Note: the PDK is modified. The flow below ran on ASAP7 with modified .lib files, in which the cells' delays, pin capacitances and power were randomly rescaled. The results are therefore not those of the original ASAP7. The other PDK files (.lef, .gds, wire RC) are unchanged.

`config.mk`:
```
export PLATFORM = asap7
export DESIGN_NAME = sat_mult_pipe_flat
export DESIGN_NICKNAME = d
export VERILOG_FILES = /design/src/rtl/sat_mult_pkg.sv /design/src/rtl/sat_mult_pipe_if.sv /design/src/rtl/sat_round.sv /design/src/rtl/sat_mult_pipe.sv /design/src/flat_wrapper.sv
export SDC_FILE = /design/constraint.sdc
export NUM_CORES = 2
export LEC_CHECK = 0
export ABC_AREA = 1
export BC_NLDM_LIB_FILES = /design/modified/asap7sc7p5t_AO_RVT_FF_nldm_211120.lib /design/modified/asap7sc7p5t_INVBUF_RVT_FF_nldm_220122.lib /design/modified/asap7sc7p5t_OA_RVT_FF_nldm_211120.lib /design/modified/asap7sc7p5t_SIMPLE_RVT_FF_nldm_211120.lib /design/modified/asap7sc7p5t_SEQ_RVT_FF_nldm_220123.lib
export BUFFER_PORTS_ARGS = -buffer_cell BUFx2_ASAP7_75t_R
export CELL_PAD_IN_SITES_DETAIL_PLACEMENT = 1
export CELL_PAD_IN_SITES_GLOBAL_PLACEMENT = 2
export CORE_MARGIN = 1.2
export CORE_UTILIZATION = 43
export CORNER = BC
export CTS_BUF_LIST = BUFx4_ASAP7_75t_R BUFx8_ASAP7_75t_R BUFx16f_ASAP7_75t_R
export DETAILED_ROUTE_END_ITERATION = 8
export GPL_ROUTABILITY_DRIVEN = 0
export GPL_TIMING_DRIVEN = 0
export PLACE_DENSITY = 0.9
export SYNTH_ARGS = -nofsm -noshare
export SYNTH_HDL_FRONTEND = slang
export SYNTH_SLANG_ARGS = --single-unit
export TNS_END_PERCENT = 100
```
`constraint.sdc`:
```
# times in ps, capacitances in fF
create_clock -name clk -period 1300 [get_ports clk]
set_clock_uncertainty 15 [all_clocks]
set_input_delay 195 -clock clk [delete_from_list [all_inputs] [get_ports clk]]
set_output_delay 195 -clock clk [all_outputs]
set_load 2 [all_outputs]
```
`src/rtl/sat_mult_pkg.sv`:
```
// Shared types and constants for the saturating fixed-point multiplier datapaths.
package sat_mult_pkg;

  typedef enum logic [1:0] {
    RND_FLOOR      = 2'd0,
    RND_NEAREST    = 2'd1,
    RND_CONVERGENT = 2'd2
  } round_mode_e;

  localparam int unsigned PIPE_STAGES_MIN = 1;
  localparam int unsigned PIPE_STAGES_MAX = 3;

endpackage

```
`src/rtl/sat_mult_pipe_if.sv`:
```
// Sample-in / result-out bundle between a producer and the saturating multiplier.
interface sat_mult_pipe_if #(
  parameter int A_W   = 36,
  parameter int B_W   = 15,
  parameter int OUT_W = 39,
  parameter int CH_W  = 2
);
  logic                    in_valid;
  logic signed [A_W-1:0]   in_a;
  logic signed [B_W-1:0]   in_b;
  logic [CH_W-1:0]         in_ch;
  logic                    out_valid;
  logic signed [OUT_W-1:0] out_data;
  logic [CH_W-1:0]         out_ch;
  logic                    out_sat;

  modport master (
    output in_valid, in_a, in_b, in_ch,
    input  out_valid, out_data, out_ch, out_sat
  );

  modport slave (
    input  in_valid, in_a, in_b, in_ch,
    output out_valid, out_data, out_ch, out_sat
  );
endinterface

```
`src/rtl/sat_round.sv`:
```
// Combinational shift, round and saturate of a wide signed product into OUT_W bits.
module sat_round
  import sat_mult_pkg::*;
#(
  parameter int IN_W       = 51,
  parameter int SH         = 9,
  parameter int OUT_W      = 39,
  parameter int ROUND_MODE = 1
) (
  input  logic signed [IN_W-1:0]  prod,
  output logic signed [OUT_W-1:0] result,
  output logic                    sat
);
  localparam int TW = IN_W - SH;
  // One guard bit above the wider of T and OUT so the increment can never wrap.
  localparam int RW = ((TW > OUT_W) ? TW : OUT_W) + 1;
  localparam round_mode_e MODE = round_mode_e'(ROUND_MODE[1:0]);

  if (SH < 0 || SH >= IN_W) begin : g_bad_sh
    $error("sat_round: SH must lie in 0..IN_W-1");
  end
  if (ROUND_MODE < 0 || ROUND_MODE > 2) begin : g_bad_mode
    $error("sat_round: ROUND_MODE must be 0, 1 or 2");
  end

  logic signed [TW-1:0] t;
  logic                 inc;
  logic signed [RW-1:0] r;

  assign t = prod[IN_W-1:SH];

  if (SH == 0 || MODE == RND_FLOOR) begin : g_floor
    assign inc = 1'b0;
  end else if (MODE == RND_NEAREST) begin : g_nearest
    assign inc = prod[SH-1];
  end else if (SH == 1) begin : g_conv_sh1
    assign inc = prod[0] & t[0];
  end else begin : g_conv
    assign inc = prod[SH-1] & ((|prod[SH-2:0]) | t[0]);
  end

  assign r = {{(RW-TW){t[TW-1]}}, t} + {{(RW-1){1'b0}}, inc};

  always_comb begin
    // Fits iff every bit above the OUT sign bit replicates the sign.
    sat    = (r[RW-1:OUT_W-1] != {(RW-OUT_W+1){r[RW-1]}});
    result = r[OUT_W-1:0];
    if (sat) begin
      result = r[RW-1] ? {1'b1, {(OUT_W-1){1'b0}}} : {1'b0, {(OUT_W-1){1'b1}}};
    end
  end

endmodule

```
`src/rtl/sat_mult_pipe.sv`:
```
// Pipelined signed fixed-point multiplier with rounding, saturation and per-channel
// saturation statistics for time-multiplexed IIR coefficient products.
module sat_mult_pipe
  import sat_mult_pkg::*;
#(
  parameter int A_W         = 36,
  parameter int A_FL        = 27,
  parameter int B_W         = 15,
  parameter int B_FL        = 11,
  parameter int OUT_W       = 39,
  parameter int OUT_FL      = 29,
  parameter int ROUND_MODE  = 1,
  parameter int PIPE_STAGES = 2,
  parameter int NUM_CH      = 4,
  parameter int CH_W        = (NUM_CH > 1) ? $clog2(NUM_CH) : 1,
  parameter int CNT_W       = 16
) (
  input  logic              clk,
  input  logic              reset,
  input  logic              clk_enable,
  sat_mult_pipe_if.slave    bus,
  input  logic              clr_stats,
  input  logic [CH_W-1:0]   stat_sel,
  output logic [CNT_W-1:0]  stat_cnt,
  output logic [NUM_CH-1:0] sat_sticky
);
  localparam int SH = A_FL + B_FL - OUT_FL;
  localparam int PW = A_W + B_W;

  if (SH < 0) begin : g_bad_sh
    $error("sat_mult_pipe: A_FL + B_FL - OUT_FL must be >= 0");
  end
  if (PIPE_STAGES < int'(PIPE_STAGES_MIN) || PIPE_STAGES > int'(PIPE_STAGES_MAX)) begin : g_bad_pipe
    $error("sat_mult_pipe: PIPE_STAGES must lie in 1..3");
  end

  logic                    s1_valid;
  logic signed [A_W-1:0]   s1_a;
  logic signed [B_W-1:0]   s1_b;
  logic [CH_W-1:0]         s1_ch;
  logic signed [PW-1:0]    prod;
  logic                    s2_valid;
  logic signed [PW-1:0]    s2_prod;
  logic [CH_W-1:0]         s2_ch;
  logic signed [OUT_W-1:0] rnd_data;
  logic                    rnd_sat;

  logic                    out_valid_q;
  logic signed [OUT_W-1:0] out_data_q;
  logic [CH_W-1:0]         out_ch_q;
  logic                    out_sat_q;

  if (PIPE_STAGES >= 3) begin : g_in_reg
    always_ff @(posedge clk) begin
      if (reset) begin
        s1_valid <= 1'b0;
        s1_a     <= '0;
        s1_b     <= '0;
        s1_ch    <= '0;
      end else if (clk_enable) begin
        s1_valid <= bus.in_valid;
        if (bus.in_valid) begin
          s1_a  <= bus.in_a;
          s1_b  <= bus.in_b;
          s1_ch <= bus.in_ch;
        end
      end
    end
  end else begin : g_in_pass
    assign s1_valid = bus.in_valid;
    assign s1_a     = bus.in_a;
    assign s1_b     = bus.in_b;
    assign s1_ch    = bus.in_ch;
  end

  assign prod = $signed({{B_W{s1_a[A_W-1]}}, s1_a}) * $signed({{A_W{s1_b[B_W-1]}}, s1_b});

  if (PIPE_STAGES >= 2) begin : g_prod_reg
    always_ff @(posedge clk) begin
      if (reset) begin
        s2_valid <= 1'b0;
        s2_prod  <= '0;
        s2_ch    <= '0;
      end else if (clk_enable) begin
        s2_valid <= s1_valid;
        if (s1_valid) begin
          s2_prod <= prod;
          s2_ch   <= s1_ch;
        end
      end
    end
  end else begin : g_prod_pass
    assign s2_valid = s1_valid;
    assign s2_prod  = prod;
    assign s2_ch    = s1_ch;
  end

  sat_round #(
    .IN_W       (PW),
    .SH         (SH),
    .OUT_W      (OUT_W),
    .ROUND_MODE (ROUND_MODE)
  ) u_round (
    .prod   (s2_prod),
    .result (rnd_data),
    .sat    (rnd_sat)
  );

  // Idle slots keep the last result on the outputs.
  always_ff @(posedge clk) begin
    if (reset) begin
      out_valid_q <= 1'b0;
      out_data_q  <= '0;
      out_ch_q    <= '0;
      out_sat_q   <= 1'b0;
    end else if (clk_enable) begin
      out_valid_q <= s2_valid;
      if (s2_valid) begin
        out_data_q <= rnd_data;
        out_ch_q   <= s2_ch;
        out_sat_q  <= rnd_sat;
      end
    end
  end

  assign bus.out_valid = out_valid_q;
  assign bus.out_data  = out_data_q;
  assign bus.out_ch    = out_ch_q;
  assign bus.out_sat   = out_sat_q;

  logic [CNT_W-1:0]  cnt_q [NUM_CH];
  logic [CNT_W-1:0]  cnt_d [NUM_CH];
  logic [NUM_CH-1:0] sticky_q, sticky_d;
  logic [CNT_W-1:0]  stat_cnt_q, stat_cnt_d;

  // A clear coinciding with a saturating result clears first, then counts it.
  always_comb begin
    cnt_d    = cnt_q;
    sticky_d = sticky_q;
    if (clr_stats) begin
      for (int i = 0; i < NUM_CH; i++) cnt_d[i] = '0;
      sticky_d = '0;
    end
    if (out_valid_q && out_sat_q && (int'(out_ch_q) < NUM_CH)) begin
      if (cnt_d[out_ch_q] != {CNT_W{1'b1}}) cnt_d[out_ch_q] = cnt_d[out_ch_q] + CNT_W'(1);
      sticky_d[out_ch_q] = 1'b1;
    end
    stat_cnt_d = (int'(stat_sel) < NUM_CH) ? cnt_q[stat_sel] : '0;
  end

  always_ff @(posedge clk) begin
    if (reset) begin
      for (int i = 0; i < NUM_CH; i++) cnt_q[i] <= '0;
      sticky_q   <= '0;
      stat_cnt_q <= '0;
    end else if (clk_enable) begin
      cnt_q      <= cnt_d;
      sticky_q   <= sticky_d;
      stat_cnt_q <= stat_cnt_d;
    end
  end

  assign stat_cnt   = stat_cnt_q;
  assign sat_sticky = sticky_q;

endmodule

```
`src/flat_wrapper.sv`:
```
// flat-port wrapper written by rule: the top's interface ports become plain ports
module sat_mult_pipe_flat import sat_mult_pkg::*;
#(
  parameter int A_W         = 36,
  parameter int A_FL        = 27,
  parameter int B_W         = 15,
  parameter int B_FL        = 11,
  parameter int OUT_W       = 39,
  parameter int OUT_FL      = 29,
  parameter int ROUND_MODE  = 1,
  parameter int PIPE_STAGES = 2,
  parameter int NUM_CH      = 4,
  parameter int CH_W        = (NUM_CH > 1) ? $clog2(NUM_CH) : 1,
  parameter int CNT_W       = 16
)
  (clk, reset, clk_enable, clr_stats, stat_sel, stat_cnt, sat_sticky, bus_in_valid, bus_in_a, bus_in_b, bus_in_ch, bus_out_valid, bus_out_data, bus_out_ch, bus_out_sat);
  sat_mult_pipe_if #(.A_W(A_W), .B_W(B_W), .OUT_W(OUT_W), .CH_W(CH_W)) bus_i ();
  input  logic clk;
  input  logic reset;
  input  logic clk_enable;
  input  logic clr_stats;
  input  logic [CH_W-1:0] stat_sel;
  output logic [CNT_W-1:0] stat_cnt;
  output logic [NUM_CH-1:0] sat_sticky;
  input wire logic [$bits(bus_i.in_valid)-1:0] bus_in_valid;
  input wire logic [$bits(bus_i.in_a)-1:0] bus_in_a;
  input wire logic [$bits(bus_i.in_b)-1:0] bus_in_b;
  input wire logic [$bits(bus_i.in_ch)-1:0] bus_in_ch;
  output wire logic [$bits(bus_i.out_valid)-1:0] bus_out_valid;
  output wire logic [$bits(bus_i.out_data)-1:0] bus_out_data;
  output wire logic [$bits(bus_i.out_ch)-1:0] bus_out_ch;
  output wire logic [$bits(bus_i.out_sat)-1:0] bus_out_sat;
  assign bus_i.in_valid = bus_in_valid;
  assign bus_i.in_a = bus_in_a;
  assign bus_i.in_b = bus_in_b;
  assign bus_i.in_ch = bus_in_ch;
  assign bus_out_valid = bus_i.out_valid;
  assign bus_out_data = bus_i.out_data;
  assign bus_out_ch = bus_i.out_ch;
  assign bus_out_sat = bus_i.out_sat;
  sat_mult_pipe #(.A_W(A_W), .A_FL(A_FL), .B_W(B_W), .B_FL(B_FL), .OUT_W(OUT_W), .OUT_FL(OUT_FL), .ROUND_MODE(ROUND_MODE), .PIPE_STAGES(PIPE_STAGES), .NUM_CH(NUM_CH), .CH_W(CH_W), .CNT_W(CNT_W)) u_core (.clk(clk), .reset(reset), .clk_enable(clk_enable), .bus(bus_i), .clr_stats(clr_stats), .stat_sel(stat_sel), .stat_cnt(stat_cnt), .sat_sticky(sat_sticky));
endmodule
```
`asap7_excerpts/config.mk`:
```
# Excerpt of asap7/config.mk
# The design's config.mk overrides what is set with ?=.
export DONT_USE_CELLS          = *x1p*_ASAP7* *xp*_ASAP7*
export DONT_USE_CELLS          += SDF* ICG*
export IO_PLACER_H             ?= M4
export IO_PLACER_V             ?= M5
export PLACE_DENSITY ?= 0.60
export MIN_ROUTING_LAYER       ?= M2
export MIN_CLK_ROUTING_LAYER   ?= M4
export MAX_ROUTING_LAYER       ?= M7
```
`asap7_excerpts/tech.lef`:
```
# Excerpt of asap7/lef/asap7_tech_1x_201209.lef
LAYER M1
  TYPE ROUTING ;
  DIRECTION VERTICAL ;
  PITCH 0.036 ;
  WIDTH 0.018 ;
END M1
LAYER M2
  TYPE ROUTING ;
  DIRECTION HORIZONTAL ;
  WIDTH 0.018 ;
  PITCH 0.045 0.036 ;
END M2
LAYER M3
  TYPE ROUTING ;
  DIRECTION VERTICAL ;
  PITCH 0.036 ;
  WIDTH 0.018 ;
END M3
LAYER M4
  TYPE ROUTING ;
  DIRECTION HORIZONTAL ;
  PITCH 0.048 ;
  WIDTH 0.024 ;
END M4
LAYER M5
  TYPE ROUTING ;
  DIRECTION VERTICAL ;
  PITCH 0.048 ;
  WIDTH 0.024 ;
END M5
LAYER M6
  TYPE ROUTING ;
  DIRECTION HORIZONTAL ;
  PITCH 0.064 ;
  WIDTH 0.032 ;
END M6
LAYER M7
  TYPE ROUTING ;
  DIRECTION VERTICAL ;
  PITCH 0.064 ;
  WIDTH 0.032 ;
  TYPE ROUTING ;
  DIRECTION VERTICAL ;
END M7
# Excerpt of asap7/lef/asap7sc7p5t_28_R_1x_220121a.lef
SITE asap7sc7p5t
  CLASS CORE ;
  SIZE 0.054 BY 0.270 ;
END asap7sc7p5t
```
`asap7_excerpts/setRC.tcl`:
```
# Excerpt of asap7/setRC.tcl
# Resistance in kohm and capacitance in fF, per um of wire. Final timing uses extracted values instead.
set_layer_rc -layer M2 -resistance 4.62311E-02 -capacitance 1.84542E-01
set_layer_rc -layer M3 -resistance 3.63251E-02 -capacitance 1.53955E-01
set_layer_rc -layer M4 -resistance 2.03083E-02 -capacitance 1.89434E-01
set_layer_rc -layer M5 -resistance 1.93005E-02 -capacitance 1.71593E-01
set_layer_rc -layer M6 -resistance 1.18619E-02 -capacitance 1.76146E-01
set_layer_rc -layer M7 -resistance 1.25311E-02 -capacitance 1.47030E-01
set_wire_rc -signal -resistance 3.23151E-02 -capacitance 1.73323E-01
set_wire_rc -clock -resistance 5.13971E-02 -capacitance 1.44549E-01
```
`asap7_excerpts/modified/cells.lib`:
```
/* Modified .lib (not the original ASAP7 values) */
/* Excerpt of the modified library that the flow read. Cells: for some kinds of gate, the type with
   the most instances after synthesis. Some cells of the worst setup path after layout are included.
   Delay tables are given for some arcs of that path, cut to the rows and columns near its slews and
   loads. Where several tables fit an arc's edges, the slowest sets its delay; tables that set no
   delay on this path are left out. Further tables are examples, with their first few index points
   only. Units and nominal conditions, the same in each file, are given once. Everything else is
   left out. */
/* /design/modified/asap7sc7p5t_AO_RVT_FF_nldm_211120.lib (modified) */
library (asap7sc7p5t_AO_RVT_FF_nldm_211120) {
  delay_model : table_lookup;
  capacitive_load_unit (1,ff);
  leakage_power_unit : "1pW";
  time_unit : "1ps";
  voltage_unit : "1V";
  input_threshold_pct_fall : 50;
  input_threshold_pct_rise : 50;
  nom_voltage : 0.77;
  output_threshold_pct_fall : 50;
  output_threshold_pct_rise : 50;
  slew_lower_threshold_pct_fall : 10;
  slew_lower_threshold_pct_rise : 10;
  slew_upper_threshold_pct_fall : 90;
  slew_upper_threshold_pct_rise : 90;
  lu_table_template (delay_template_7x7_x1) {
    variable_1 : input_net_transition;
    variable_2 : total_output_net_capacitance;
  }
  cell (AO21x1_ASAP7_75t_R) {
    area : 0.08748;
    leakage_power () {
      value : 44.2882;
    }
    pin (Y) {
      direction : output;
      function : "(A1 * A2) + (B)";
      timing () {
        related_pin : "A2";
        timing_sense : positive_unate;
        timing_type : combinational;
        cell_fall (delay_template_7x7_x1) {
          index_1 ("5, 10");
          index_2 ("2.88, 5.76, 11.52");
          values ( \
            "18.1027, 24.5195, 36.9871", \
            "19.3619, 25.7862, 38.2387" \
          );
        }
      }
    }
    pin (A1) {
      direction : input;
      capacitance : 0.688209;
    }
    pin (A2) {
      direction : input;
      capacitance : 0.703932;
    }
    pin (B) {
      direction : input;
      capacitance : 0.704254;
    }
  }
}
/* /design/modified/asap7sc7p5t_INVBUF_RVT_FF_nldm_220122.lib (modified) */
library (asap7sc7p5t_INVBUF_RVT_FF_nldm_211120) {
  lu_table_template (delay_template_7x7_x1) {
    variable_1 : input_net_transition;
    variable_2 : total_output_net_capacitance;
  }
  cell (BUFx2_ASAP7_75t_R) {
    area : 0.0729;
    leakage_power () {
      value : 98.2858;
    }
    pin (Y) {
      direction : output;
      function : "A";
      timing () {
        related_pin : "A";
        timing_sense : positive_unate;
        timing_type : combinational;
        cell_fall (delay_template_7x7_x1) {
          index_1 ("5, 10");
          index_2 ("2.88, 5.76");
          values ( \
            "21.8477, 27.1894", \
            "24.1431, 29.4438" \
          );
        }
      }
    }
    pin (A) {
      direction : input;
      capacitance : 0.542419;
    }
  }
  cell (INVx1_ASAP7_75t_R) {
    area : 0.04374;
    leakage_power () {
      value : 18.2651;
    }
    pin (Y) {
      direction : output;
      function : "!A";
      timing () {
        related_pin : "A";
        timing_sense : negative_unate;
        timing_type : combinational;
        cell_fall (delay_template_7x7_x1) {
          index_1 ("20, 40");
          index_2 ("0.72, 1.44, 2.88, 5.76");
          values ( \
            "10.0459, 13.7163, 19.3845, 28.6864", \
            "12.6239, 17.5725, 25.2373, 36.7874" \
          );
        }
      }
    }
    pin (A) {
      direction : input;
      capacitance : 0.670042;
    }
  }
}
/* /design/modified/asap7sc7p5t_OA_RVT_FF_nldm_211120.lib (modified) */
library (asap7sc7p5t_OA_RVT_FF_nldm_211120) {
  lu_table_template (delay_template_7x7_x1) {
    variable_1 : input_net_transition;
    variable_2 : total_output_net_capacitance;
  }
  cell (OA21x2_ASAP7_75t_R) {
    area : 0.10206;
    leakage_power () {
      value : 74.5876;
    }
    pin (Y) {
      direction : output;
      function : "(A1 * B) + (A2 * B)";
      timing () {
        related_pin : "A1";
        timing_sense : positive_unate;
        timing_type : combinational;
        cell_rise (delay_template_7x7_x1) {
          index_1 ("5, 10, 20");
          index_2 ("1.44, 2.88");
          values ( \
            "11.8351, 13.75", \
            "12.941, 14.8563", \
            "15.0612, 16.9568" \
          );
        }
      }
    }
    pin (A1) {
      direction : input;
      capacitance : 0.742028;
    }
    pin (A2) {
      direction : input;
      capacitance : 0.778188;
    }
    pin (B) {
      direction : input;
      capacitance : 0.763585;
    }
  }
}
/* /design/modified/asap7sc7p5t_SIMPLE_RVT_FF_nldm_211120.lib (modified) */
library (asap7sc7p5t_SIMPLE_RVT_FF_nldm_250407) {
  lu_table_template (delay_template_7x7) {
    variable_1 : input_net_transition;
    variable_2 : total_output_net_capacitance;
  }
  power_lut_template (power_template_7x7) {
    variable_1 : input_transition_time;
    variable_2 : total_output_net_capacitance;
  }
  cell (AND2x2_ASAP7_75t_R) {
    area : 0.08748;
    cell_leakage_power : 100.528;
    leakage_power () {
      value : 100.528;
    }
    pin (Y) {
      direction : output;
      function : "(A * B)";
      timing () {
        related_pin : "B";
        timing_sense : positive_unate;
        timing_type : combinational;
        cell_fall (delay_template_7x7) {
          index_1 ("10, 20, 40");
          index_2 ("1.44, 2.88");
          values ( \
            "21.8001, 24.9409", \
            "26.2774, 29.3968", \
            "33.0114, 36.328" \
          );
        }
      }
    }
    pin (A) {
      direction : input;
      capacitance : 0.475043;
    }
    pin (B) {
      direction : input;
      capacitance : 0.484689;
    }
  }
  cell (FAx1_ASAP7_75t_R) {
    area : 0.20412;
    cell_leakage_power : 120.707;
    leakage_power () {
      value : 120.707;
    }
    pin (CON) {
      direction : output;
      function : "(!A * !B) + (!A * !CI) + (!B * !CI)";
      timing () {
        related_pin : "A";
        timing_sense : negative_unate;
        timing_type : combinational;
        when : "(B * !CI)";
        cell_rise (delay_template_7x7) {
          index_1 ("10, 20");
          index_2 ("2.88, 5.76");
          values ( \
            "21.6204, 33.6797", \
            "23.6423, 35.7309" \
          );
        }
      }
      internal_power () {
        related_pin : "CI";
        rise_power (power_template_7x7) {
          index_1 ("5, 10");
          index_2 ("0.72, 1.44, 2.88");
          values ( \
            "0.321364, 0.323577, 0.325207", \
            "0.316634, 0.320105, 0.323103" \
          );
        }
      }
    }
    pin (SN) {
      direction : output;
      function : "(A * B * !CI) + (A * !B * CI) + (!A * B * CI) + (!A * !B * !CI)";
    }
    pin (A) {
      direction : input;
      capacitance : 1.73679;
    }
    pin (B) {
      direction : input;
      capacitance : 1.90568;
    }
    pin (CI) {
      direction : input;
      capacitance : 1.4036;
    }
  }
  cell (NAND2x1_ASAP7_75t_R) {
    area : 0.08748;
    cell_leakage_power : 50.3857;
    leakage_power () {
      value : 50.3857;
    }
    pin (Y) {
      direction : output;
      function : "(!A) + (!B)";
      timing () {
        related_pin : "A";
        timing_sense : negative_unate;
        timing_type : combinational;
        cell_rise (delay_template_7x7) {
          index_1 ("5, 10");
          index_2 ("0.72, 1.44, 2.88");
          values ( \
            "10.7794, 13.5625, 18.9725", \
            "13.0576, 15.8574, 21.3043" \
          );
        }
      }
    }
    pin (A) {
      direction : input;
      capacitance : 1.38109;
    }
    pin (B) {
      direction : input;
      capacitance : 1.3831;
    }
  }
  cell (NOR2x1_ASAP7_75t_R) {
    area : 0.08748;
    cell_leakage_power : 37.157;
    leakage_power () {
      value : 37.157;
    }
    pin (Y) {
      direction : output;
      function : "(!A * !B)";
      timing () {
        related_pin : "A";
        timing_sense : negative_unate;
        timing_type : combinational;
        cell_rise (delay_template_7x7) {
          index_1 ("5, 10, 20, 40");
          index_2 ("0.72, 1.44, 2.88");
          values ( \
            "5.56019, 7.10824, 10.136", \
            "6.55892, 8.15638, 11.1993", \
            "7.8456, 9.75021, 13.1314", \
            "9.57477, 11.9183, 15.9635" \
          );
        }
      }
      internal_power () {
        related_pin : "B";
        rise_power (power_template_7x7) {
          index_1 ("5, 10");
          index_2 ("0.72, 1.44, 2.88");
          values ( \
            "0.384633, 0.393522, 0.400671", \
            "0.37475, 0.382122, 0.391836" \
          );
        }
      }
    }
    pin (A) {
      direction : input;
      capacitance : 1.02407;
    }
    pin (B) {
      direction : input;
      capacitance : 1.03794;
    }
  }
  cell (OR4x1_ASAP7_75t_R) {
    area : 0.10206;
    cell_leakage_power : 59.4124;
    leakage_power () {
      value : 59.4124;
    }
    pin (Y) {
      direction : output;
      function : "(A) + (B) + (C) + (D)";
      timing () {
        related_pin : "A";
        timing_sense : positive_unate;
        timing_type : combinational;
        cell_rise (delay_template_7x7) {
          index_1 ("5, 10, 20");
          index_2 ("0.72, 1.44, 2.88");
          values ( \
            "8.65943, 10.4474, 13.8005", \
            "9.89671, 11.6868, 15.0497", \
            "11.6023, 13.428, 16.8196" \
          );
        }
      }
    }
    pin (A) {
      direction : input;
      capacitance : 0.755469;
    }
    pin (B) {
      direction : input;
      capacitance : 0.705692;
    }
    pin (C) {
      direction : input;
      capacitance : 0.704184;
    }
    pin (D) {
      direction : input;
      capacitance : 0.725009;
    }
  }
  cell (XOR2x2_ASAP7_75t_R) {
    area : 0.16038;
    cell_leakage_power : 82.0144;
    leakage_power () {
      value : 82.0144;
    }
    pin (Y) {
      direction : output;
      function : "(A * !B) + (!A * B)";
      timing () {
        related_pin : "A";
        timing_sense : non_unate;
        timing_type : combinational;
        cell_rise (delay_template_7x7) {
          index_1 ("5, 10");
          index_2 ("1.44, 2.88, 5.76");
          values ( \
            "29.808, 33.1441, 38.823", \
            "31.7015, 35.0429, 40.7206" \
          );
        }
      }
    }
    pin (A) {
      direction : input;
      capacitance : 1.15516;
    }
    pin (B) {
      direction : input;
      capacitance : 1.25482;
    }
  }
}
/* /design/modified/asap7sc7p5t_SEQ_RVT_FF_nldm_220123.lib (modified) */
library (asap7sc7p5t_SEQ_RVT_FF_nldm_220123) {
  lu_table_template (delay_template_7x7) {
    variable_1 : input_net_transition;
    variable_2 : total_output_net_capacitance;
  }
  power_lut_template (passive_power_template_7x1) {
    variable_1 : input_transition_time;
  }
  cell (DFFHQNx1_ASAP7_75t_R) {
    area : 0.2916;
    leakage_power () {
      value : 93.4328;
    }
    pin (QN) {
      direction : output;
      function : "IQN";
      timing () {
        related_pin : "CLK";
        timing_sense : non_unate;
        timing_type : rising_edge;
        cell_rise (delay_template_7x7) {
          index_1 ("5, 10");
          index_2 ("0.72, 1.44, 2.88");
          values ( \
            "24.3035, 26.7021, 30.6237", \
            "25.436, 27.8059, 31.732" \
          );
        }
      }
    }
    pin (CLK) {
      direction : input;
      capacitance : 0.589871;
      internal_power () {
        when : "(!D * !QN)";
        fall_power (passive_power_template_7x1) {
          index_1 ("5, 10, 20");
          values ( \
            "0.401466, 0.398225, 0.395341" \
          );
        }
      }
    }
    pin (D) {
      direction : input;
      capacitance : 0.702125;
    }
    ff (IQN,IQNN) {
      clocked_on : "CLK";
      next_state : "!D";
    }
  }
}
```
Results with the modified .lib:
-- After elaboration in Yosys (flattened, before gate mapping)
Index checks and enable logic that the tools add are counted.
- bits of input ports: 60
- logic and storage cells: 49
- register bits after elaboration: 181
- output and inout port bits: 63
- reductions and logical operators: 5
- eq/ne operators: 2
- multiply operators: 1
- mux-type cells: 18
- order comparisons: 5
- bitwise operators: 3
- add/subtract/negate cells: 2
- operators with widths (cell ; count):
    $mux W64 ; 3
    $mux W16 ; 5
    $mux W39 ; 2
    $bmux W16 S2 ; 2
    $bwmux W64 ; 1
    $mul A36 B15 Y51 ; 1
    $add A42 B2 Y43 ; 1
    $demux W16 S2 ; 1
    $add A16 B1 Y16 const B ; 1
    $ne A16 B16 Y1 const B ; 1
    $mux W4 ; 2
    $ge A3 B3 Y1 const B ; 2
    $not A2 Y3 ; 2
    $ne A4 B4 Y1 ; 1
    $or A4 B4 Y4 ; 1
    $reduce_and A2 Y1 ; 2
    $logic_and A1 B1 Y1 ; 3
    $lt A2 B3 Y1 const B ; 1
    $lt A3 B1 Y1 const B ; 1
    $demux W1 S2 ; 1
    $ge A2 B1 Y1 const B ; 1
    $mux W1 ; 1

-- Logic depth before layout (Yosys ltp)
- depth after elaboration: 8
- mapped depth: 32

-- Hierarchy
Synthesis repeated with hierarchy kept, for this count alone.
- cell total of the unflattened synthesis: 4351
- area, all modules: 453.161 um^2
- by module, submodules not included (module ; sequential area each (um^2) ; area each (um^2) ; cells each ; times used):
    sat_mult_pipe ; 52.780 ; 422.237 ; 4065 ; 1
    sat_round ; 0.000 ; 30.924 ; 286 ; 1

-- Worst setup path after synthesis
No wires, ideal clock.
- path kind: input-to-reg
- start: in bus_in_a[2]
- end: reg u_core.s2_prod[29]
- data required time: 1274.2 ps
- stages: 30
- arrival: 824.7 ps
- slack: 449.6 ps
- buffers on the path: 2
- setup time: 10.8 ps
- cells stage by stage: BUFx2 > INVx1 > BUFx2 > NOR2x1 > XOR2x2 > XOR2x2 > FAx1 > XOR2x2 > AND2x2 > FAx1 > INVx1 > FAx1 > AO21x1 > AOI21x1 > OAI21x1 > OAI21x1 > FAx1 > OR3x1 > AOI21x1 > AND3x1 > NOR2x1 > NOR2x1 > INVx1 > AOI21x1 > AO21x1 > AOI21x1 > INVx1 > AO21x1 > XOR2x2 > OA21x2
- cells in the longest elaborated chain, start to end: 1
- RTL lines (element ; RTL line ; source):
    start: declaration ; flat_wrapper.sv:26 ; input wire logic [$bits(bus_i.in_a)-1:0] bus_in_a;
    $mul A36 B15 Y51 ; sat_mult_pipe.sv:76 ; assign prod = $signed({{B_W{s1_a[A_W-1]}}, s1_a}) * $signed({{A_W{s1_b[B_W-1]}}, s1_b});
    end signal: assignment ; sat_mult_pipe.sv:87 ; s2_prod <= prod;
    end: declaration ; sat_mult_pipe.sv:43 ; logic signed [PW-1:0] s2_prod;
Every way passes these cells.
A chain may end at the register's enable or synchronous reset.

-- Final worst setup path
- start: in bus_in_b[7]
- end: reg u_core.s2_prod[50]
- cells in the longest elaborated chain, start to end: 1
- RTL lines (element ; RTL line ; source):
    start: declaration ; flat_wrapper.sv:27 ; input wire logic [$bits(bus_i.in_b)-1:0] bus_in_b;
    $mul A36 B15 Y51 ; sat_mult_pipe.sv:76 ;
Every way passes these cells.

-- Use of the excerpt's cells after synthesis
- instances and area (cell type ; count ; total area (um^2)):
    INVx1 ; 1091 ; 47.720
    NOR2x1 ; 942 ; 82.406
    FAx1 ; 472 ; 96.345
    OA21x2 ; 205 ; 20.922
    AO21x1 ; 194 ; 16.971
    DFFHQNx1 ; 173 ; 50.447
    BUFx2 ; 169 ; 12.320
    XOR2x2 ; 137 ; 21.972
    AND2x2 ; 97 ; 8.486
    NAND2x1 ; 86 ; 7.523
    OR4x1 ; 9 ; 0.919
    other types (31) ; 522 ; 63.540
    all cells ; 4097 ; 429.571

-- Slew, load and delay along the final worst setup path
Loads are pin plus wire capacitance. Wire resistance can move a delay away from a plain table lookup.
- path kind: input-to-reg
- input arrival: 195.0 ps
- arcs (cell type ; pins ; edge in and out ; input wire delay (ps) ; input transition (ps) ; fanout ; output load (fF) ; cell delay (ps)):
    BUFx2 ; A to Y ; fall to fall ; 0.0 ; 0.1 ; 3 ; 3.60 ; 20.9
    INVx1 ; A to Y ; fall to rise ; 0.2 ; 17.5 ; 7 ; 9.49 ; 42.9
    BUFx2 ; A to Y ; rise to rise ; 1.4 ; 83.2 ; 10 ; 11.22 ; 55.2
    BUFx2 ; A to Y ; rise to rise ; 1.4 ; 54.6 ; 10 ; 14.94 ; 55.1
    NOR2x1 ; B to Y ; rise to fall ; 6.7 ; 74.7 ; 1 ; 1.45 ; 14.7
    FAx1 ; CI to SN ; fall to rise ; 0.1 ; 18.4 ; 1 ; 0.75 ; 23.7
    INVx1 ; A to Y ; rise to fall ; 0.1 ; 21.5 ; 1 ; 1.78 ; 15.3
    FAx1 ; A to CON ; fall to rise ; 0.1 ; 19.1 ; 1 ; 3.52 ; 25.8
    FAx1 ; CON to SN ; rise to fall ; 0.0 ; 44.9 ; 1 ; 2.11 ; 17.3
    INVx1 ; A to Y ; fall to rise ; 0.5 ; 37.4 ; 1 ; 1.77 ; 21.8
    FAx1 ; A to SN ; rise to fall ; 0.1 ; 27.0 ; 1 ; 2.06 ; 39.1
    INVx1 ; A to Y ; fall to rise ; 0.5 ; 36.7 ; 1 ; 1.99 ; 22.8
    [... 7 more ...] ; - ; - ; - ; - ; - ; - ; -
    INVx1 ; A to Y ; fall to rise ; 0.6 ; 17.4 ; 3 ; 3.50 ; 22.6
    NOR2x1 ; B to Y ; rise to fall ; 0.3 ; 33.4 ; 2 ; 1.85 ; 12.0
    INVx1 ; A to Y ; fall to rise ; 0.1 ; 17.8 ; 2 ; 2.48 ; 18.9
    NOR2x1 ; B to Y ; rise to fall ; 0.2 ; 25.7 ; 3 ; 2.91 ; 13.6
    AND2x2 ; B to Y ; fall to fall ; 0.2 ; 17.3 ; 2 ; 1.43 ; 25.0
    AND2x2 ; A to Y ; fall to fall ; 0.1 ; 10.2 ; 1 ; 0.74 ; 21.6
    AO21x1 ; A2 to Y ; fall to fall ; 0.1 ; 7.7 ; 3 ; 4.48 ; 21.8
    AOI21x1 ; A2 to Y ; fall to rise ; 1.4 ; 25.3 ; 2 ; 3.47 ; 17.5
    INVx1 ; A to Y ; rise to fall ; 1.4 ; 26.4 ; 1 ; 1.08 ; 12.9
    NOR2x1 ; A to Y ; fall to rise ; 0.1 ; 15.6 ; 1 ; 1.08 ; 8.1
    NOR2x1 ; B to Y ; rise to fall ; 0.1 ; 8.8 ; 1 ; 3.74 ; 10.6
    AOI21x1 ; A2 to Y ; fall to rise ; 2.1 ; 20.7 ; 1 ; 0.76 ; 10.0
- arrival: 918.6 ps
- data required time: 1355.8 ps
- slack: 437.1 ps

Results with the modified .lib:
==> impl_results.html <==
<table>
<tr><th>Metric</th><th>Value</th></tr>
<tr><th colspan="2">Status</th></tr>
<tr><td>Run status</td><td>completed</td></tr>
<tr><th colspan="2">Floorplanning</th></tr>
<tr><td>Height of the die</td><td>34.0 um</td></tr>
<tr><td>Initial standard-cell utilization of the core</td><td>43.5%</td></tr>
<tr><td>Die boundary width</td><td>34.0 um</td></tr>
<tr><td>Boundary Pins</td><td>123</td></tr>
<tr><td>Rows</td><td>116</td></tr>
<tr><td>Core ar.</td><td>988 um^2</td></tr>
<tr><td>DIE AREA</td><td>0.00116 mm^2</td></tr>
<tr><th colspan="2">Synthesis</th></tr>
<tr><td>Yosys reg bits</td><td>173</td></tr>
<tr><td>Mean cell area of the mapped netlist</td><td>0.105 um^2</td></tr>
<tr><td>Ranking of synthesized cells by instance count</td><td>INVx1, NOR2x1, FAx1</td></tr>
<tr><td>Mapped Nets</td><td>4629</td></tr>
<tr><td>Top cells by area in the synthesized netlist</td><td>FAx1, NOR2x1, DFFHQNx1, INVx1, XOR2x2</td></tr>
<tr><td>Number of distinct library cell variants in the gate-level netlist after synthesis</td><td>42</td></tr>
<tr><td>Yosys top cell by area</td><td>FAx1</td></tr>
<tr><td>Sequential-to-total area share from yosys stat</td><td>11.7%</td></tr>
<tr><td>Ys flop type</td><td>DFFHQNx1</td></tr>
<tr><td>Cell with the most instances after synthesis</td><td>INVx1</td></tr>
<tr><td>Share of synthesized registers carrying an async set or reset</td><td>0%</td></tr>
<tr><td>Post-Syn Area</td><td>430 um^2</td></tr>
<tr><td>Synthesis Warnings</td><td>1</td></tr>
<tr><td>Share of the synthesized area in the top cell type</td><td>22.4%</td></tr>
<tr><td>Synth Instances</td><td>4097</td></tr>
<tr><th colspan="2">Timing</th></tr>
<tr><td>Unrepaired setup endpoints after global routing</td><td>false</td></tr>
<tr><td>Final setup violating endpoints</td><td>0</td></tr>
<tr><td>Setup Total Neg Slack</td><td>0 ps</td></tr>
<tr><td>Relative max-transition margin</td><td>65.3%</td></tr>
<tr><td>Final Hold Violating Endpoints</td><td>0</td></tr>
<tr><td>Final critical delay including setup and external delays</td><td>863 ps</td></tr>
<tr><td>Count of final max-slew check failures</td><td>0</td></tr>
<tr><td>Fraction of the cycle the final worst path needs</td><td>66.4%</td></tr>
<tr><td>Upper clock frequency limit</td><td>1160 MHz</td></tr>
<tr><td>Post-layout worst setup margin</td><td>437 ps</td></tr>
<tr><td>Transition time of the tightest slew-check pin</td><td>111 ps</td></tr>
<tr><th colspan="2">Hold path</th></tr>
<tr><td>Number of cells on the worst hold path</td><td>2</td></tr>
<tr><td>Type of the most critical hold path</td><td>register to register</td></tr>
<tr><th colspan="2">Global route</th></tr>
<tr><td>Gr usage total</td><td>11.7%</td></tr>
<tr><td>Total congestion overflow after global routing</td><td>0</td></tr>
<tr><td>Via count of the first global-routing pass</td><td>30400</td></tr>
<tr><td>Wire length of the first global-routing pass</td><td>17100 um</td></tr>
<tr><td>Pin count of the biggest net entering global routing</td><td>17</td></tr>
<tr><th colspan="2">Critical path</th></tr>
<tr><td>Worst setup path category</td><td>input port to register</td></tr>
<tr><td>Required time of the worst setup path</td><td>1356 ps</td></tr>
<tr><td>Reg2Reg Capture Point</td><td>u_core.cnt_q[40]</td></tr>
<tr><td>Crit path to</td><td>u_core.s2_prod[50]</td></tr>
<tr><td>Number of cells on the worst reg-to-reg path</td><td>14</td></tr>
<tr><td>Worst path arrival time</td><td>919 ps</td></tr>
<tr><td>Worst Setup End Kind</td><td>register</td></tr>
<tr><td>Slowest cell delay on critical path</td><td>55 ps</td></tr>
<tr><td>Worst Path Max Fanout</td><td>10</td></tr>
<tr><td>Register-to-register setup slack</td><td>868 ps</td></tr>
<tr><td>Worst path slowest cell</td><td>BUFx2</td></tr>
<tr><td>Most used cell, CP</td><td>INVx1</td></tr>
<tr><td>Critical path startpoint category</td><td>input port</td></tr>
<tr><td>Launch instance of the worst register-to-register path</td><td>u_core.bus.out_ch[1]</td></tr>
<tr><td>Critical Path Start</td><td>bus_in_b[7]</td></tr>
<tr><th colspan="2">Placement</th></tr>
<tr><td>Cell count after placement</td><td>4497</td></tr>
<tr><td>PortBufs</td><td>109</td></tr>
<tr><td>Detailed-placement wirelength estimate</td><td>9560 um</td></tr>
<tr><td>Pre-CTS setup slack</td><td>360 ps</td></tr>
<tr><th colspan="2">Flow run</th></tr>
<tr><td>MaxCap Viol Count</td><td>0</td></tr>
<tr><th colspan="2">Drt</th></tr>
<tr><td>Routed WL per cell</td><td>2.45 um</td></tr>
<tr><td>DRC marker count from the first detailed-route iteration</td><td>598</td></tr>
<tr><td>Amount of wire on M3 after detailed routing</td><td>5570 um</td></tr>
<tr><td>Via count</td><td>31600</td></tr>
<tr><td>DRT M2 WL</td><td>4420 um</td></tr>
<tr><td>M4 wire len</td><td>986 um</td></tr>
<tr><td>Number of routed nets with antenna violations</td><td>0</td></tr>
<tr><td>DR vias/cell</td><td>6.98</td></tr>
<tr><td>Detailed-route DRC error count</td><td>0</td></tr>
<tr><td>Detailed-route wire length</td><td>11100 um</td></tr>
<tr><td>TritonRoute pass-1 iters</td><td>5</td></tr>
<tr><th colspan="2">Clocking</th></tr>
<tr><td>Clock tree sinks</td><td>173</td></tr>
<tr><td>Hold Buf Count CTS</td><td>0</td></tr>
<tr><td>Clock Root Buffer</td><td>BUFx8</td></tr>
<tr><td>CTS Buf Count</td><td>17</td></tr>
<tr><td># Post-CTS Setup Buffers</td><td>0</td></tr>
<tr><td>Maximum clock insertion buffer count</td><td>2</td></tr>
<tr><td>Clock insertion delay at the later pin of the skew report</td><td>90 ps</td></tr>
<tr><td>Clock slew at reported path FFs</td><td>16 ps</td></tr>
<tr><td>CTS resizes</td><td>0</td></tr>
<tr><td>H-Tree Level Count</td><td>4</td></tr>
<tr><td>Clock tree from TritonCTS</td><td>done</td></tr>
<tr><th colspan="2">Layout</th></tr>
<tr><td># nets final</td><td>4757</td></tr>
<tr><td>Total inserted antenna cells</td><td>0</td></tr>
<tr><td>Non-Filler Instances</td><td>4529</td></tr>
<tr><td>Fraction of layout cells with a size suffix above 1</td><td>20.2%</td></tr>
<tr><td>Area overhead of the layout relative to synthesis</td><td>5.70%</td></tr>
</table>
cells in the final DEF, fill, tap and decap left out, drive strengths merged, types with 104 or more instances in the layout:
cell       n
INV     1116
BUF      321
OAI21    104
OA21     205
FA       472
XOR2     137
AO21     194
AOI21    158
DFFHQN   173
NOR2     946
through the flow:
stage | hold slack, ps | utilization (%) | cell area [um^2]
after floorplan | 19.0 | - | 430
after global placement | 20.1 | 45.2 | 446
after detailed placement | 20.2 | 45.2 | 446
after CTS | 18.6 | 46.0 | 454
after global routing | 19.9 | 46.0 | 454
final | 19.2 | 46.0 | 454
state kept, by name, summed over array words and instances (netlist names):
signal and count:
u_core.s2_prod 43, u_core.bus.out_sat 1, u_core.bus.out_ch 2, u_core.sat_sticky 4, u_core.s2_valid 1, u_core.stat_cnt 16, u_core.bus.out_valid 1, u_core.cnt_q 64
u_core.bus.out_data 39, u_core.s2_ch 2
worst max-delay path: cells and delay by family:
family	cells	cell delay [ps]
fa+ha+maj	6	191
compound gates	3	49
buf+inv	12	320
simple gates	9	145
worst min-delay path by stage:
stage                           start              endpoint  slack, ps
floorplan           u_core.s2_prod[8]     u_core.s2_prod[8]         19
global placement    u_core.s2_prod[8]     u_core.s2_prod[8]         20
detailed placement  u_core.s2_prod[8]     u_core.s2_prod[8]         20
CTS                   u_core.s2_ch[1]  u_core.bus.out_ch[1]         19
global route          u_core.s2_ch[0]  u_core.bus.out_ch[0]         20
finish                u_core.s2_ch[1]  u_core.bus.out_ch[1]         19
cell families (layout without fill, tap and decap cells):
group	count (synthesis)	count (layout)	share of synthesized area [%]
AND/OR/NAND/NOR	1255	1255	26.7
adder cells (fa/ha/maj)	480	480	22.7
AO/OA/AOI/OAI	733	733	18.1
buffers and inverters	1301	1442	14.9
flip-flops	173	173	11.7
XOR/XNOR	155	155	5.79
layer usage:
metal / up-vias / track usage (%) / part of all wire, %
M7: - / 0 / 0
M6: 0 / 0 / 0
M5: 0 / 1.17 / 1.1
M4: 98 / 1.97 / 8.9
M3: 1643 / 24.5 / 50
M2: 18500 / 29.0 / 40
M1: 11300 / - / -
final cells by class:
cell class / instances / area [um^2]
buffer: 194 / 15.4
clock buffer: 18 / 5.63
clock inverter: 14 / 2.42
fill: 7194 / 534
inverter: 1107 / 48.8
multi-input combinational: 2623 / 315
sequential: 173 / 50.4
tap: 291 / 8.49
timing repair buffer: 109 / 7.95
Power is not shown: default switching activity piles up to over one toggle a cycle in this logic, so the estimate is an artifact.
